===== config.mk =====
export PLATFORM = asap7
export DESIGN_NAME = z80_ram_bridge
export DESIGN_NICKNAME = d
export VERILOG_FILES = /design/src/rtl/z80_bus_pkg.sv /design/src/rtl/wait_counter.sv /design/src/rtl/z80_ram_bridge.sv
export SDC_FILE = /design/constraint.sdc
export NUM_CORES = 1
export LEC_CHECK = 0
export ABC_AREA = 1
export BUFFER_PORTS_ARGS = -buffer_cell BUFx2_ASAP7_75t_R
export CAP_MARGIN = 40
export CORE_MARGIN = 1.2
export CORE_UTILIZATION = 35
export CORNER = WC
export DETAILED_ROUTE_END_ITERATION = 7
export PLACE_DENSITY = 0.67
export SYNTH_ARGS = -nofsm -noshare
export SYNTH_HDL_FRONTEND = slang
export SYNTH_SLANG_ARGS = --single-unit

===== constraint.sdc =====
# times in ps, capacitances in fF
create_clock -name clk -period 431 [get_ports clk]
set_clock_uncertainty 15 [all_clocks]
set_input_delay 21.55 -clock clk [delete_from_list [all_inputs] [get_ports clk]]
set_output_delay 21.55 -clock clk [all_outputs]
set_load 10 [all_outputs]

===== src/rtl/z80_bus_pkg.sv =====
`default_nettype none
//==============================================================================
// Module   : z80_bus_pkg
// Purpose  : Shared types and default window constants for Z80 bus bridges.
// Revision : 1.0 - initial release
//==============================================================================
package z80_bus_pkg;

   localparam int          c_def_addr_w    = 14;
   localparam int          c_def_data_w    = 8;
   localparam logic [15:0] c_def_base_addr = 16'h4000;
   localparam int          c_wait_w        = 4;

   typedef enum logic [2:0] {
      IDLE       = 3'd0,
      RD_ISSUE   = 3'd1,
      RD_CAPTURE = 3'd2,
      RD_STALL   = 3'd3,
      WR_ISSUE   = 3'd4,
      HOLD       = 3'd5
   } bridge_state_t;

   typedef struct packed {
      logic                    mreq_n;
      logic                    rd_n;
      logic                    wr_n;
      logic [15:0]             addr;
      logic [c_def_data_w-1:0] wdata;
   } bus_req_t;

endpackage
`default_nettype wire


===== src/rtl/wait_counter.sv =====
`default_nettype none
//==============================================================================
// Module   : wait_counter
// Purpose  : Loadable down-counter flagging the last stall cycle of a read.
// Revision : 1.0 - initial release
//==============================================================================
module wait_counter #(
   parameter int W = 4
) (
   input  logic         clk,
   input  logic         rst_n,
   input  logic         load,
   input  logic         en,
   input  logic [W-1:0] load_val,
   output logic         done
);

   logic [W-1:0] r_count;

   always_ff @(posedge clk) begin
      if (!rst_n) begin
         r_count <= '0;
      end else if (load) begin
         r_count <= load_val;
      end else if (en && (r_count != '0)) begin
         r_count <= r_count - W'(1);
      end
   end

   // A count of one marks the final stall cycle.
   assign done = (r_count == W'(1));

endmodule
`default_nettype wire


===== src/rtl/z80_ram_bridge.sv =====
`default_nettype none
//==============================================================================
// Module   : z80_ram_bridge
// Purpose  : Z80 memory-bus to synchronous single-port RAM bridge.
// Revision : 1.0 - initial release
//==============================================================================
module z80_ram_bridge
   import z80_bus_pkg::*;
#(
   parameter int          ADDR_W     = c_def_addr_w,
   parameter int          DATA_W     = c_def_data_w,
   parameter logic [15:0] BASE_ADDR  = c_def_base_addr,
   parameter int          EXTRA_WAIT = 0
) (
   input  logic              clk,
   input  logic              rst_n,
   input  logic              mreq_n,
   input  logic              rd_n,
   input  logic              wr_n,
   input  logic [15:0]       cpu_addr,
   input  logic [DATA_W-1:0] cpu_wdata,
   output logic [DATA_W-1:0] cpu_rdata,
   output logic              cpu_sel,
   output logic              wait_n,
   output logic              ram_ena,
   output logic              ram_rd,
   output logic              ram_wr,
   output logic [ADDR_W-1:0] ram_addr,
   output logic [DATA_W-1:0] ram_din,
   input  logic [DATA_W-1:0] ram_dout,
   output logic              bus_err
);

   bridge_state_t     r_state;
   logic              r_ram_ena;
   logic              r_ram_rd;
   logic              r_ram_wr;
   logic              r_bus_err;
   logic [ADDR_W-1:0] r_ram_addr;
   logic [DATA_W-1:0] r_ram_din;
   logic [DATA_W-1:0] r_cpu_rdata;

   logic              w_hit;
   logic              w_rd_req;
   logic              w_wr_req;
   logic              w_both_req;
   logic              w_release;
   logic              w_cnt_done;

   generate
      if (ADDR_W >= 16) begin : g_full_window
         assign w_hit = 1'b1;
      end else begin : g_part_window
         assign w_hit = (cpu_addr[15:ADDR_W] == BASE_ADDR[15:ADDR_W]);
      end
   endgenerate

   assign w_rd_req   = !mreq_n && !rd_n &&  wr_n && w_hit;
   assign w_wr_req   = !mreq_n && !wr_n &&  rd_n && w_hit;
   assign w_both_req = !mreq_n && !rd_n && !wr_n && w_hit;
   assign w_release  = mreq_n || (rd_n && wr_n);

   generate
      if (EXTRA_WAIT > 0) begin : g_wait
         localparam logic [c_wait_w-1:0] c_extra = c_wait_w'(EXTRA_WAIT);

         wait_counter #(
            .W(c_wait_w)
         ) u_wait_counter (
            .clk      (clk),
            .rst_n    (rst_n),
            .load     (r_state == RD_CAPTURE),
            .en       (r_state == RD_STALL),
            .load_val (c_extra),
            .done     (w_cnt_done)
         );
      end else begin : g_no_wait
         assign w_cnt_done = 1'b1;
      end
   endgenerate

   // RAM strobes default low so each access pulses for exactly one cycle.
   always_ff @(posedge clk) begin
      if (!rst_n) begin
         r_state     <= IDLE;
         r_ram_ena   <= 1'b0;
         r_ram_rd    <= 1'b0;
         r_ram_wr    <= 1'b0;
         r_ram_addr  <= '0;
         r_ram_din   <= '0;
         r_cpu_rdata <= '0;
         r_bus_err   <= 1'b0;
      end else begin
         r_ram_ena <= 1'b0;
         r_ram_rd  <= 1'b0;
         r_ram_wr  <= 1'b0;
         case (r_state)
            IDLE: begin
               if (w_rd_req) begin
                  r_state    <= RD_ISSUE;
                  r_ram_ena  <= 1'b1;
                  r_ram_rd   <= 1'b1;
                  r_ram_addr <= cpu_addr[ADDR_W-1:0];
               end else if (w_wr_req) begin
                  r_state    <= WR_ISSUE;
                  r_ram_ena  <= 1'b1;
                  r_ram_wr   <= 1'b1;
                  r_ram_addr <= cpu_addr[ADDR_W-1:0];
                  r_ram_din  <= cpu_wdata;
               end else if (w_both_req) begin
                  r_bus_err  <= 1'b1;
               end
            end
            RD_ISSUE: begin
               r_state <= RD_CAPTURE;
            end
            RD_CAPTURE: begin
               r_cpu_rdata <= ram_dout;
               if (EXTRA_WAIT == 0) begin
                  r_state <= HOLD;
               end else begin
                  r_state <= RD_STALL;
               end
            end
            RD_STALL: begin
               if (w_cnt_done) begin
                  r_state <= HOLD;
               end
            end
            WR_ISSUE: begin
               r_state <= HOLD;
            end
            HOLD: begin
               if (w_release) begin
                  r_state <= IDLE;
               end
            end
            default: begin
               r_state <= IDLE;
            end
         endcase
      end
   end

   assign wait_n = !((r_state == IDLE && w_rd_req) ||
                     (r_state == RD_ISSUE) ||
                     (r_state == RD_CAPTURE) ||
                     (r_state == RD_STALL));

   assign cpu_sel   = !mreq_n && w_hit;
   assign cpu_rdata = r_cpu_rdata;
   assign ram_ena   = r_ram_ena;
   assign ram_rd    = r_ram_rd;
   assign ram_wr    = r_ram_wr;
   assign ram_addr  = r_ram_addr;
   assign ram_din   = r_ram_din;
   assign bus_err   = r_bus_err;

endmodule
`default_nettype wire

===== asap7_excerpts/config.mk =====
# Some lines of asap7/config.mk
# The design's config.mk overrides what is set with ?=.
export DONT_USE_CELLS          = *x1p*_ASAP7* *xp*_ASAP7*
export DONT_USE_CELLS          += SDF* ICG*
export MIN_ROUTING_LAYER       ?= M2
export MIN_CLK_ROUTING_LAYER   ?= M4
export MAX_ROUTING_LAYER       ?= M7

===== asap7_excerpts/tech.lef =====
# Some lines of asap7/lef/asap7_tech_1x_201209.lef
LAYER M2
  TYPE ROUTING ;
  DIRECTION HORIZONTAL ;
  WIDTH 0.018 ;
  PITCH 0.045 0.036 ;
END M2
LAYER M3
  TYPE ROUTING ;
  DIRECTION VERTICAL ;
  PITCH 0.036 ;
  WIDTH 0.018 ;
END M3
LAYER M4
  TYPE ROUTING ;
  DIRECTION HORIZONTAL ;
  PITCH 0.048 ;
  WIDTH 0.024 ;
END M4
LAYER M5
  TYPE ROUTING ;
  DIRECTION VERTICAL ;
  PITCH 0.048 ;
  WIDTH 0.024 ;
END M5
LAYER M6
  TYPE ROUTING ;
  DIRECTION HORIZONTAL ;
  PITCH 0.064 ;
  WIDTH 0.032 ;
END M6
LAYER M7
  TYPE ROUTING ;
  DIRECTION VERTICAL ;
  PITCH 0.064 ;
  WIDTH 0.032 ;
  TYPE ROUTING ;
  DIRECTION VERTICAL ;
END M7
# Some lines of asap7/lef/asap7sc7p5t_28_R_1x_220121a.lef
SITE asap7sc7p5t
  CLASS CORE ;
  SIZE 0.054 BY 0.270 ;
END asap7sc7p5t

===== asap7_excerpts/setRC.tcl =====
# Some lines of asap7/setRC.tcl
# kohm/um and fF/um, for estimates until the routed wires are extracted.
set_layer_rc -layer M2 -resistance 4.62311E-02 -capacitance 1.84542E-01
set_layer_rc -layer M3 -resistance 3.63251E-02 -capacitance 1.53955E-01
set_layer_rc -layer M4 -resistance 2.03083E-02 -capacitance 1.89434E-01
set_layer_rc -layer M5 -resistance 1.93005E-02 -capacitance 1.71593E-01
set_layer_rc -layer M6 -resistance 1.18619E-02 -capacitance 1.76146E-01
set_layer_rc -layer M7 -resistance 1.25311E-02 -capacitance 1.47030E-01
set_wire_rc -signal -resistance 3.23151E-02 -capacitance 1.73323E-01
set_wire_rc -clock -resistance 5.13971E-02 -capacitance 1.44549E-01

===== asap7_excerpts/cells.lib =====
/* Parts of the Liberty data used for synthesis and timing (excerpt, values as in the source). It
   holds, for a selection of cell families, the type with the most instances after synthesis. Some
   cells of the worst setup path after synthesis are included. Some of that path's arcs have their
   delay table, with only the index points near the path's slews and loads. Where several tables fit
   an arc's edges, the slowest sets its delay; tables that set no delay on this path are left out.
   The other tables are samples, cut to their first index points. All files have the units and
   conditions of the first. Everything else is left out. */
/* asap7/lib/NLDM/asap7sc7p5t_AO_RVT_SS_nldm_211120.lib.gz */
library (asap7sc7p5t_AO_RVT_SS_nldm_211120) {
  delay_model : table_lookup;
  capacitive_load_unit (1,ff);
  leakage_power_unit : "1pW";
  time_unit : "1ps";
  voltage_unit : "1V";
  input_threshold_pct_fall : 50;
  input_threshold_pct_rise : 50;
  nom_temperature : 100;
  nom_voltage : 0.63;
  output_threshold_pct_fall : 50;
  output_threshold_pct_rise : 50;
  slew_lower_threshold_pct_fall : 10;
  slew_lower_threshold_pct_rise : 10;
  slew_upper_threshold_pct_fall : 90;
  slew_upper_threshold_pct_rise : 90;
  operating_conditions (PVT_0P63V_100C) {
    process : 1;
    temperature : 100;
    voltage : 0.63;
  }
  lu_table_template (delay_template_7x7_x1) {
    variable_1 : input_net_transition;
    variable_2 : total_output_net_capacitance;
  }
  cell (AOI21x1_ASAP7_75t_R) {
    area : 0.11664;
    leakage_power () {
      value : 1808.77;
    }
    pin (Y) {
      direction : output;
      function : "(!A1 * !B) + (!A2 * !B)";
      max_capacitance : 23.04;
      timing () {
        related_pin : "A2";
        timing_sense : negative_unate;
        timing_type : combinational;
        cell_rise (delay_template_7x7_x1) {
          index_1 ("10, 20, 40");
          index_2 ("0.36, 0.72");
          values ( \
            "13.9075, 16.2542", \
            "16.424, 18.8221", \
            "19.9613, 22.8421" \
          );
        }
      }
    }
    pin (A1) {
      direction : input;
      capacitance : 1.02945;
    }
    pin (A2) {
      direction : input;
      capacitance : 0.885352;
    }
    pin (B) {
      direction : input;
      capacitance : 1.06635;
    }
  }
}
/* asap7/lib/NLDM/asap7sc7p5t_INVBUF_RVT_SS_nldm_220122.lib.gz */
library (asap7sc7p5t_INVBUF_RVT_SS_nldm_211120) {
  lu_table_template (delay_template_7x7_x1) {
    variable_1 : input_net_transition;
    variable_2 : total_output_net_capacitance;
  }
  cell (BUFx6f_ASAP7_75t_R) {
    area : 0.1458;
    pin (Y) {
      direction : output;
      function : "A";
      max_capacitance : 184.32;
      timing () {
        related_pin : "A";
        timing_sense : positive_unate;
        timing_type : combinational;
        cell_rise (delay_template_7x7_x1) {
          index_1 ("80, 160, 320");
          index_2 ("5.76, 11.52, 23.04");
          values ( \
            "45.89, 52.7456, 65.4894", \
            "59.2984, 66.3618, 79.146", \
            "77.3622, 84.9622, 97.9026" \
          );
        }
      }
    }
    pin (A) {
      direction : input;
      capacitance : 1.11924;
    }
  }
  cell (INVx1_ASAP7_75t_R) {
    area : 0.04374;
    leakage_power () {
      value : 707.158;
    }
    pin (Y) {
      direction : output;
      function : "!A";
      max_capacitance : 46.08;
      timing () {
        related_pin : "A";
        timing_sense : negative_unate;
        timing_type : combinational;
        cell_fall (delay_template_7x7_x1) {
          index_1 ("20, 40, 80");
          index_2 ("1.44, 2.88");
          values ( \
            "17.2632, 24.2587", \
            "23.5335, 31.9242", \
            "32.2549, 44.0278" \
          );
        }
      }
    }
    pin (A) {
      direction : input;
      capacitance : 0.578766;
    }
  }
}
/* asap7/lib/NLDM/asap7sc7p5t_OA_RVT_SS_nldm_211120.lib.gz */
library (asap7sc7p5t_OA_RVT_SS_nldm_211120) {
  lu_table_template (delay_template_7x7_x1) {
    variable_1 : input_net_transition;
    variable_2 : total_output_net_capacitance;
  }
  cell (OAI21x1_ASAP7_75t_R) {
    area : 0.11664;
    pin (Y) {
      direction : output;
      function : "(!A1 * !A2) + (!B)";
      max_capacitance : 46.08;
      timing () {
        related_pin : "B";
        timing_sense : negative_unate;
        timing_type : combinational;
        when : "(!A1 * A2)";
        cell_rise (delay_template_7x7_x1) {
          index_1 ("20, 40, 80");
          index_2 ("2.88, 5.76");
          values ( \
            "20.9088, 30.3401", \
            "27.9025, 37.7898", \
            "37.5461, 51.2348" \
          );
        }
      }
    }
    pin (A1) {
      direction : input;
      capacitance : 1.02824;
    }
    pin (A2) {
      direction : input;
      capacitance : 0.874367;
    }
    pin (B) {
      direction : input;
      capacitance : 1.16756;
    }
  }
}
/* asap7/lib/NLDM/asap7sc7p5t_SEQ_RVT_SS_nldm_220123.lib */
library (asap7sc7p5t_SEQ_RVT_SS_nldm_220123) {
  lu_table_template (delay_template_7x7) {
    variable_1 : input_net_transition;
    variable_2 : total_output_net_capacitance;
  }
  power_lut_template (passive_power_template_7x1) {
    variable_1 : input_transition_time;
  }
  cell (DFFHQNx1_ASAP7_75t_R) {
    area : 0.2916;
    leakage_power () {
      value : 3148.24;
    }
    pin (QN) {
      direction : output;
      function : "IQN";
      max_capacitance : 46.08;
      timing () {
        related_pin : "CLK";
        timing_sense : non_unate;
        timing_type : rising_edge;
        cell_fall (delay_template_7x7) {
          index_1 ("5, 10");
          index_2 ("1.44, 2.88, 5.76");
          values ( \
            "77.2515, 90.3294, 109.369", \
            "79.0601, 92.1511, 111.196" \
          );
        }
      }
    }
    pin (CLK) {
      direction : input;
      capacitance : 0.446638;
      internal_power () {
        when : "(!D * !QN)";
        fall_power (passive_power_template_7x1) {
          index_1 ("5, 10");
          values ( \
            "0.451302, 0.449199" \
          );
        }
      }
    }
    pin (D) {
      direction : input;
      capacitance : 0.524726;
    }
    ff (IQN,IQNN) {
      clocked_on : "CLK";
      next_state : "!D";
    }
  }
}
/* asap7/lib/NLDM/asap7sc7p5t_SIMPLE_RVT_SS_nldm_211120.lib.gz */
library (asap7sc7p5t_SIMPLE_RVT_SS_nldm_211120) {
  lu_table_template (delay_template_7x7_x1) {
    variable_1 : input_net_transition;
    variable_2 : total_output_net_capacitance;
  }
  cell (NAND2x1_ASAP7_75t_R) {
    area : 0.08748;
    leakage_power () {
      value : 1019.9;
    }
    pin (Y) {
      direction : output;
      function : "(!A) + (!B)";
      max_capacitance : 46.08;
    }
    pin (A) {
      direction : input;
      capacitance : 0.924899;
    }
    pin (B) {
      direction : input;
      capacitance : 0.924444;
    }
  }
  cell (NAND3x1_ASAP7_75t_R) {
    area : 0.16038;
    pin (Y) {
      direction : output;
      function : "(!A) + (!B) + (!C)";
      max_capacitance : 46.08;
      timing () {
        related_pin : "B";
        timing_sense : negative_unate;
        timing_type : combinational;
        cell_rise (delay_template_7x7_x1) {
          index_1 ("40, 80");
          index_2 ("2.88, 5.76, 11.52");
          values ( \
            "44.4757, 63.1964, 100.179", \
            "58.9992, 77.869, 115.599" \
          );
        }
      }
    }
    pin (A) {
      direction : input;
      capacitance : 1.2053;
    }
    pin (B) {
      direction : input;
      capacitance : 1.17111;
    }
    pin (C) {
      direction : input;
      capacitance : 1.11928;
    }
  }
}

**Word-level counts from Yosys, hierarchy flattened**

Index checks and enable logic that the tools add are counted.

- Input port bits: 37
- Bits in registers: 37

- Reductions and logical operators: 28
- Eq/ne operators: 8
- Mux-type cells: 9
- Bitwise gates (word level): 4

Operators by type and width:

| cell | count |
|---|---|
| $mux W14 | 2 |
| $pmux W3 S4 | 1 |
| $logic_and A1 B1 Y1 | 11 |
| $mux W3 | 3 |
| $eq A3 B2 Y1 const B | 2 |
| $eq A3 B3 Y1 const B | 2 |
| $reduce_and A2 Y1 | 3 |
| $reduce_or A3 Y1 | 2 |
| $logic_not A1 Y1 | 4 |
| $logic_or A1 B1 Y1 | 4 |
| $not A1 Y1 | 4 |
| $reduce_and A4 Y1 | 1 |
| $eq A3 B1 Y1 const B | 1 |
| $logic_not A3 Y1 | 1 |
| $mux W1 | 3 |
| $ne A3 B3 Y1 const B | 1 |
| $reduce_and A3 Y1 | 1 |
| $eq A2 B1 Y1 const B | 1 |
| $ne A2 B2 Y1 const B | 1 |
| $reduce_bool A2 Y1 | 1 |

**Logic depth before layout (Yosys ltp)**

- Depth in word-level cells: 9
- Gate-level depth with buffers: 7
- Depth with buffers taken out: 6

**Worst setup path before layout**

No wires, ideal clock.

- Kind: register to register
- Start point: reg r_state[1]
- End point: reg r_ram_addr[10], in the netlist ram_addr[10]
- Library setup time: 29.9 ps
- Arrival: 323.1 ps
- Path buffers: 1
- Setup slack: 63.1 ps
- Data required time: 386.1 ps
- Stages on the path, launching flop included: 7
- Path through: DFFHQNx1 > NAND3x1 > INVx1 > OAI21x1 > BUFx6f > NAND2x1 > AOI21x1

- Word-level cells in the longest chain between the ends: 2

Ends and longest elaborated chain:

| element | RTL line | source |
|---|---|---|
| start, declared | z80_ram_bridge.sv:34 | `bridge_state_t r_state;` |
| start signal, assigned | z80_ram_bridge.sv:85 | `r_state <= IDLE;` |
| start signal, assigned | z80_ram_bridge.sv:100 | `r_state <= RD_ISSUE;` |
| start signal, assigned | z80_ram_bridge.sv:105 | `r_state <= WR_ISSUE;` |
| $logic_not A3 Y1 | z80_ram_bridge.sv:97 | `case (r_state)` |
| $reduce_and A2 Y1 (no line) | - |  |
| end signal, assigned | z80_ram_bridge.sv:103 | `r_ram_addr <= cpu_addr[ADDR_W-1:0];` |
| end signal, assigned | z80_ram_bridge.sv:108 | `r_ram_addr <= cpu_addr[ADDR_W-1:0];` |
| end, declared | z80_ram_bridge.sv:39 | `logic [ADDR_W-1:0] r_ram_addr;` |

No other way between the ends.
A chain may end at the register's enable or synchronous reset.

**Final worst setup path**

- Start point: reg r_state[0]
- End point: reg r_ram_addr[11], in the netlist ram_addr[11]

Same word-level chain as after synthesis.

**Cells and area after synthesis, for the excerpt's cell types**

Instances and area:

| cell | count | area (um^2) |
|---|---|---|
| INVx1 | 48 | 2.100 |
| DFFHQNx1 | 37 | 10.789 |
| NAND2x1 | 32 | 2.799 |
| AOI21x1 | 26 | 3.033 |
| OAI21x1 | 17 | 1.983 |
| NAND3x1 | 1 | 0.160 |
| BUFx6f | 1 | 0.146 |
| types not in the excerpt (14) | 61 | 5.890 |
| total | 223 | 26.900 |

**Cell delays on the worst setup path before layout**

No wires, ideal clock.

- Kind: register to register
- Launch clock arrival: 0.0 ps

Arcs:

| cell | timing arc | edges | input transition (ps) | fanout | output load (fF) | arc delay (ps) | arrival at the output (ps) |
|---|---|---|---|---|---|---|---|
| DFFHQNx1 | CLK to QN | rise to fall | 0.0 | 6 | 4.08 | 96.4 | 96.4 |
| NAND3x1 | B to Y | fall to rise | 66.1 | 4 | 3.32 | 56.8 | 153.2 |
| INVx1 | A to Y | rise to fall | 73.5 | 3 | 2.84 | 41.8 | 194.9 |
| OAI21x1 | B to Y | fall to rise | 45.1 | 6 | 5.74 | 39.4 | 234.4 |
| BUFx6f | A to Y | rise to rise | 92.1 | 10 | 9.27 | 52.1 | 286.5 |
| NAND2x1 | B to Y | rise to fall | 30.4 | 1 | 0.88 | 16.7 | 303.2 |
| AOI21x1 | A2 to Y | fall to rise | 32.6 | 1 | 0.52 | 19.9 | 323.1 |

- Arrival: 323.1 ps
- Data required time: 386.1 ps
- Setup slack: 63.1 ps

==> metrics.md <==
| Metric | Value |
|---|---|
| Drt first pass iters | 4 |
| Die height | 11.2 um |
| Logic pwr share | 0.417 |
| CTS tree | built |
| # DRC | 0 |
| Share of cells above drive strength 1 | 0.479 |
| Post-Syn Area | 26.9 um^2 |
| Flops & latches, synth | 37 |
| Ant. Diodes | 0 |
| Chip Width | 11.2 um |
| Clock Tree Buf Depth | 2 |
| Post-layout util | 0.528 |
| Worst Hold Class | in -> reg |
| Crit share post-route | 0.923 |
| Fraction of the mapped netlist area in adder cells | 0 |
| Placed Cells | 344 |
| CTS Buf Count | 5 |
| Slew margin rel. | 0.220 |
| Synth area leaders | DFFHQNx1 40%, AOI21x1 11%, NAND2x1 10% |
| Sw Share | 0.398 |
| DR vias | 2182 |
| IO Count | 73 |
| Synth top area share | 0.401 |
| Max-Cap Viols | 0 |
| Count of different cell masters after synthesis | 21 |
| Initial core utilization | 0.370 |
| Seq/Total Area, Yosys | 0.401 |
| Reg clk slew, reported paths | 49 ps |
| Seq pwr share | 0.420 |
| Hpwl dp | 405 um |
| VDD IR max | 2170 uV |
| Worst-path maximum fanout | 15 |
| Worst-skew pair later-pin latency | 75 ps |
| Max Slew Vio Count | 0 |
| Pleak | 492 nW |
| Syn nets | 260 |
| WHS Endpoint | ram_addr[9] |
| Crit path required time | 467 ps |
| Hold_sp | cpu_addr[9] |
| Avg Inst Size Synth | 0.121 um^2 |
| Reg2reg path depth | 5 |
| Worst-Margin Slew | 250 ps |
| Net Sw Power | 93.5 uW |
| Power share of the clock group | 0.163 |
| Initial DRC count | 18 |
| Pin count of the biggest net entering global routing | 25 |
| Final GP Congestion | 0.504 |
| GRT Residual Overflow | 0 |
| Main combinational cell family by area after synthesis | compound AO/OA/AOI/OAI gates |
| PwrDens | 6110 nW/um^2 |
| XOR/XNOR Fraction of Synth Area | 0 |
| Internal Pwr Total | 141 uW |
| Final Hold Fails | 0 |
| Max frequency | 2510 MHz |
| Area fraction in compound gates after synthesis | 0.254 |
| Cell taking the most area after synthesis | DFFHQNx1 |
| Hold depth | 5 |
| Fin crit period | 398 ps |
| Vias in the first global route | 2207 |
| Kind of start point of the critical path | flip-flop |
| Cell row count | 31 |
| RSZ-0062 raised after global routing | false |
| Kind of critical path | reg -> reg |
| Synthesis Warnings | 1 |
| Layout area overhead | 42.9% |
| Status | completed |
| Wirelength, routed | 582 um |
| Final nets | 394 |
| Crit path DAT | 433 ps |
| Clk sinks | 37 |
| Simple-Gate Fraction of Synth Area | 0.205 |
| Mapped Cells | 223 |
| GRT Total Usage | 0.0598 |
| WL per Instance | 1.39 um |
| Worst r2r src | r_state[0] |
| H-tree Lvls | 2 |
| Reg2reg end | ram_addr[11] |
| Worst Setup End Kind | flip-flop |
| Core area | 72.8 um^2 |
| R2r setup slk | 33 ps |
| DIE AREA | 125 um^2 |
| First-pass GRT wire length | 979 um |
| Final ANT Viol Nets | 0 |
| Setup tns final | 0 ps |
| CTS root buf | BUFx2 |
| Via density | 5.21 |
| Post-Layout Cell Count | 419 |
| # setup viols final | 0 |
| Port Buffers | 72 |
routing by layer:
metal	routed length, um	track usage
M7	0	0
M6	0	0
M5	32	0.0221
M4	63	0.0310
M3	248	0.115
M2	237	0.124
power groups by stage:
stage	registers (mW)	logic [mW]	clock network, mW
floorplan	0.102	0.0766	0
global placement	0.102	0.0900	0
detailed placement	0.102	0.0902	0
CTS	0.0988	0.0975	0.0396
global route	0.0991	0.103	0.0419
finish	0.0986	0.0979	0.0383
placed cells by master (no fill, tap or decap), types with 2 or more instances in the layout:
| master | instances |
|---|---|
| BUFx2 | 151 |
| INVx1 | 47 |
| DFFHQNx1 | 37 |
| NAND2x1 | 32 |
| AOI21x1 | 26 |
| OAI21x1 | 17 |
| AO21x1 | 10 |
| NOR2x1 | 8 |
| OA211x2 | 8 |
| INVx2 | 4 |
| AND3x1 | 3 |
| NAND2x2 | 2 |
| NOR2x2 | 2 |
| AND4x1 | 2 |
| NOR3x1 | 2 |
final cells by class:
class | count | area [um^2]
Fill cell | 401 | 34.3
Multi-Input combinational cell | 116 | 12.3
Sequential cell | 37 | 10.8
Timing Repair Buffer | 146 | 10.7
Inverter | 51 | 2.29
Tap cell | 62 | 1.81
Clock buffer | 7 | 0.554
cells in the mapped netlist:
library cell / instances
AND2x2: 1
AND3x1: 3
AND4x1: 2
AO21x1: 10
AOI21x1: 26
BUFx2: 15
BUFx3: 3
BUFx6f: 1
DFFHQNx1: 37
INVx1: 48
INVx2: 3
NAND2x1: 32
NAND2x2: 2
NAND3x1: 1
NAND3x2: 1
NOR2x1: 8
NOR2x2: 2
NOR3x1: 2
OA211x2: 8
OAI21x1: 17
OR4x1: 1
state kept, by name, summed over array words and instances, names as in the netlist:
register and cells:
ram_ena 1, cpu_rdata 8, ram_rd 1, ram_addr 14, bus_err 1, ram_din 8
r_state 3, ram_wr 1
cells by family after synthesis:
kind of cell           after synthesis
buffers and inverters               70
DFF                                 37
and+or+nand+nor                     55
AOI/OAI and AO/OA                   61
worst max-delay path by stage:
stage,start,to,slack [ps]
2_1_floorplan,r_state[1],ram_addr[10],63
3_3_place_gp,r_state[0],ram_addr[8],50
3_5_place_dp,r_state[0],ram_addr[9],42
4_1_cts,r_state[1],ram_addr[7],22
5_1_grt,r_state[0],ram_addr[7],8
6_report,r_state[0],ram_addr[11],33
stage by stage:
stage / instance area (um^2) / power [mW] / setup WS (ps) / hold WS [ps]
floorplan: 26.9 / 0.178 / 63.1 / 10.4
global route: 38.4 / 0.244 / 8.13 / 0.631
global placement: 32.9 / 0.192 / 50.2 / 39.5
detailed placement: 32.9 / 0.193 / 41.7 / 39.7
finish: 38.4 / 0.235 / 33.1 / 4.07
CTS: 38.0 / 0.236 / 21.5 / 0.377
critical path, stage by stage, from the launching register on:
cell	delay, ps
DFFHQNx1	114
NAND3x1	63
INVx1	43
OAI21x1	73
NAND2x1	37
AOI21x1	24
what timing repair did:
item                                    CTS  global route
hold endpoints to repair                 36             5
endpoints found under the setup margin    0             1
setup buffers                             0             1
hold buffers                             62             5
gates resized for setup                   0             1
No activity file was read; power rests on OpenSTA's default activity.
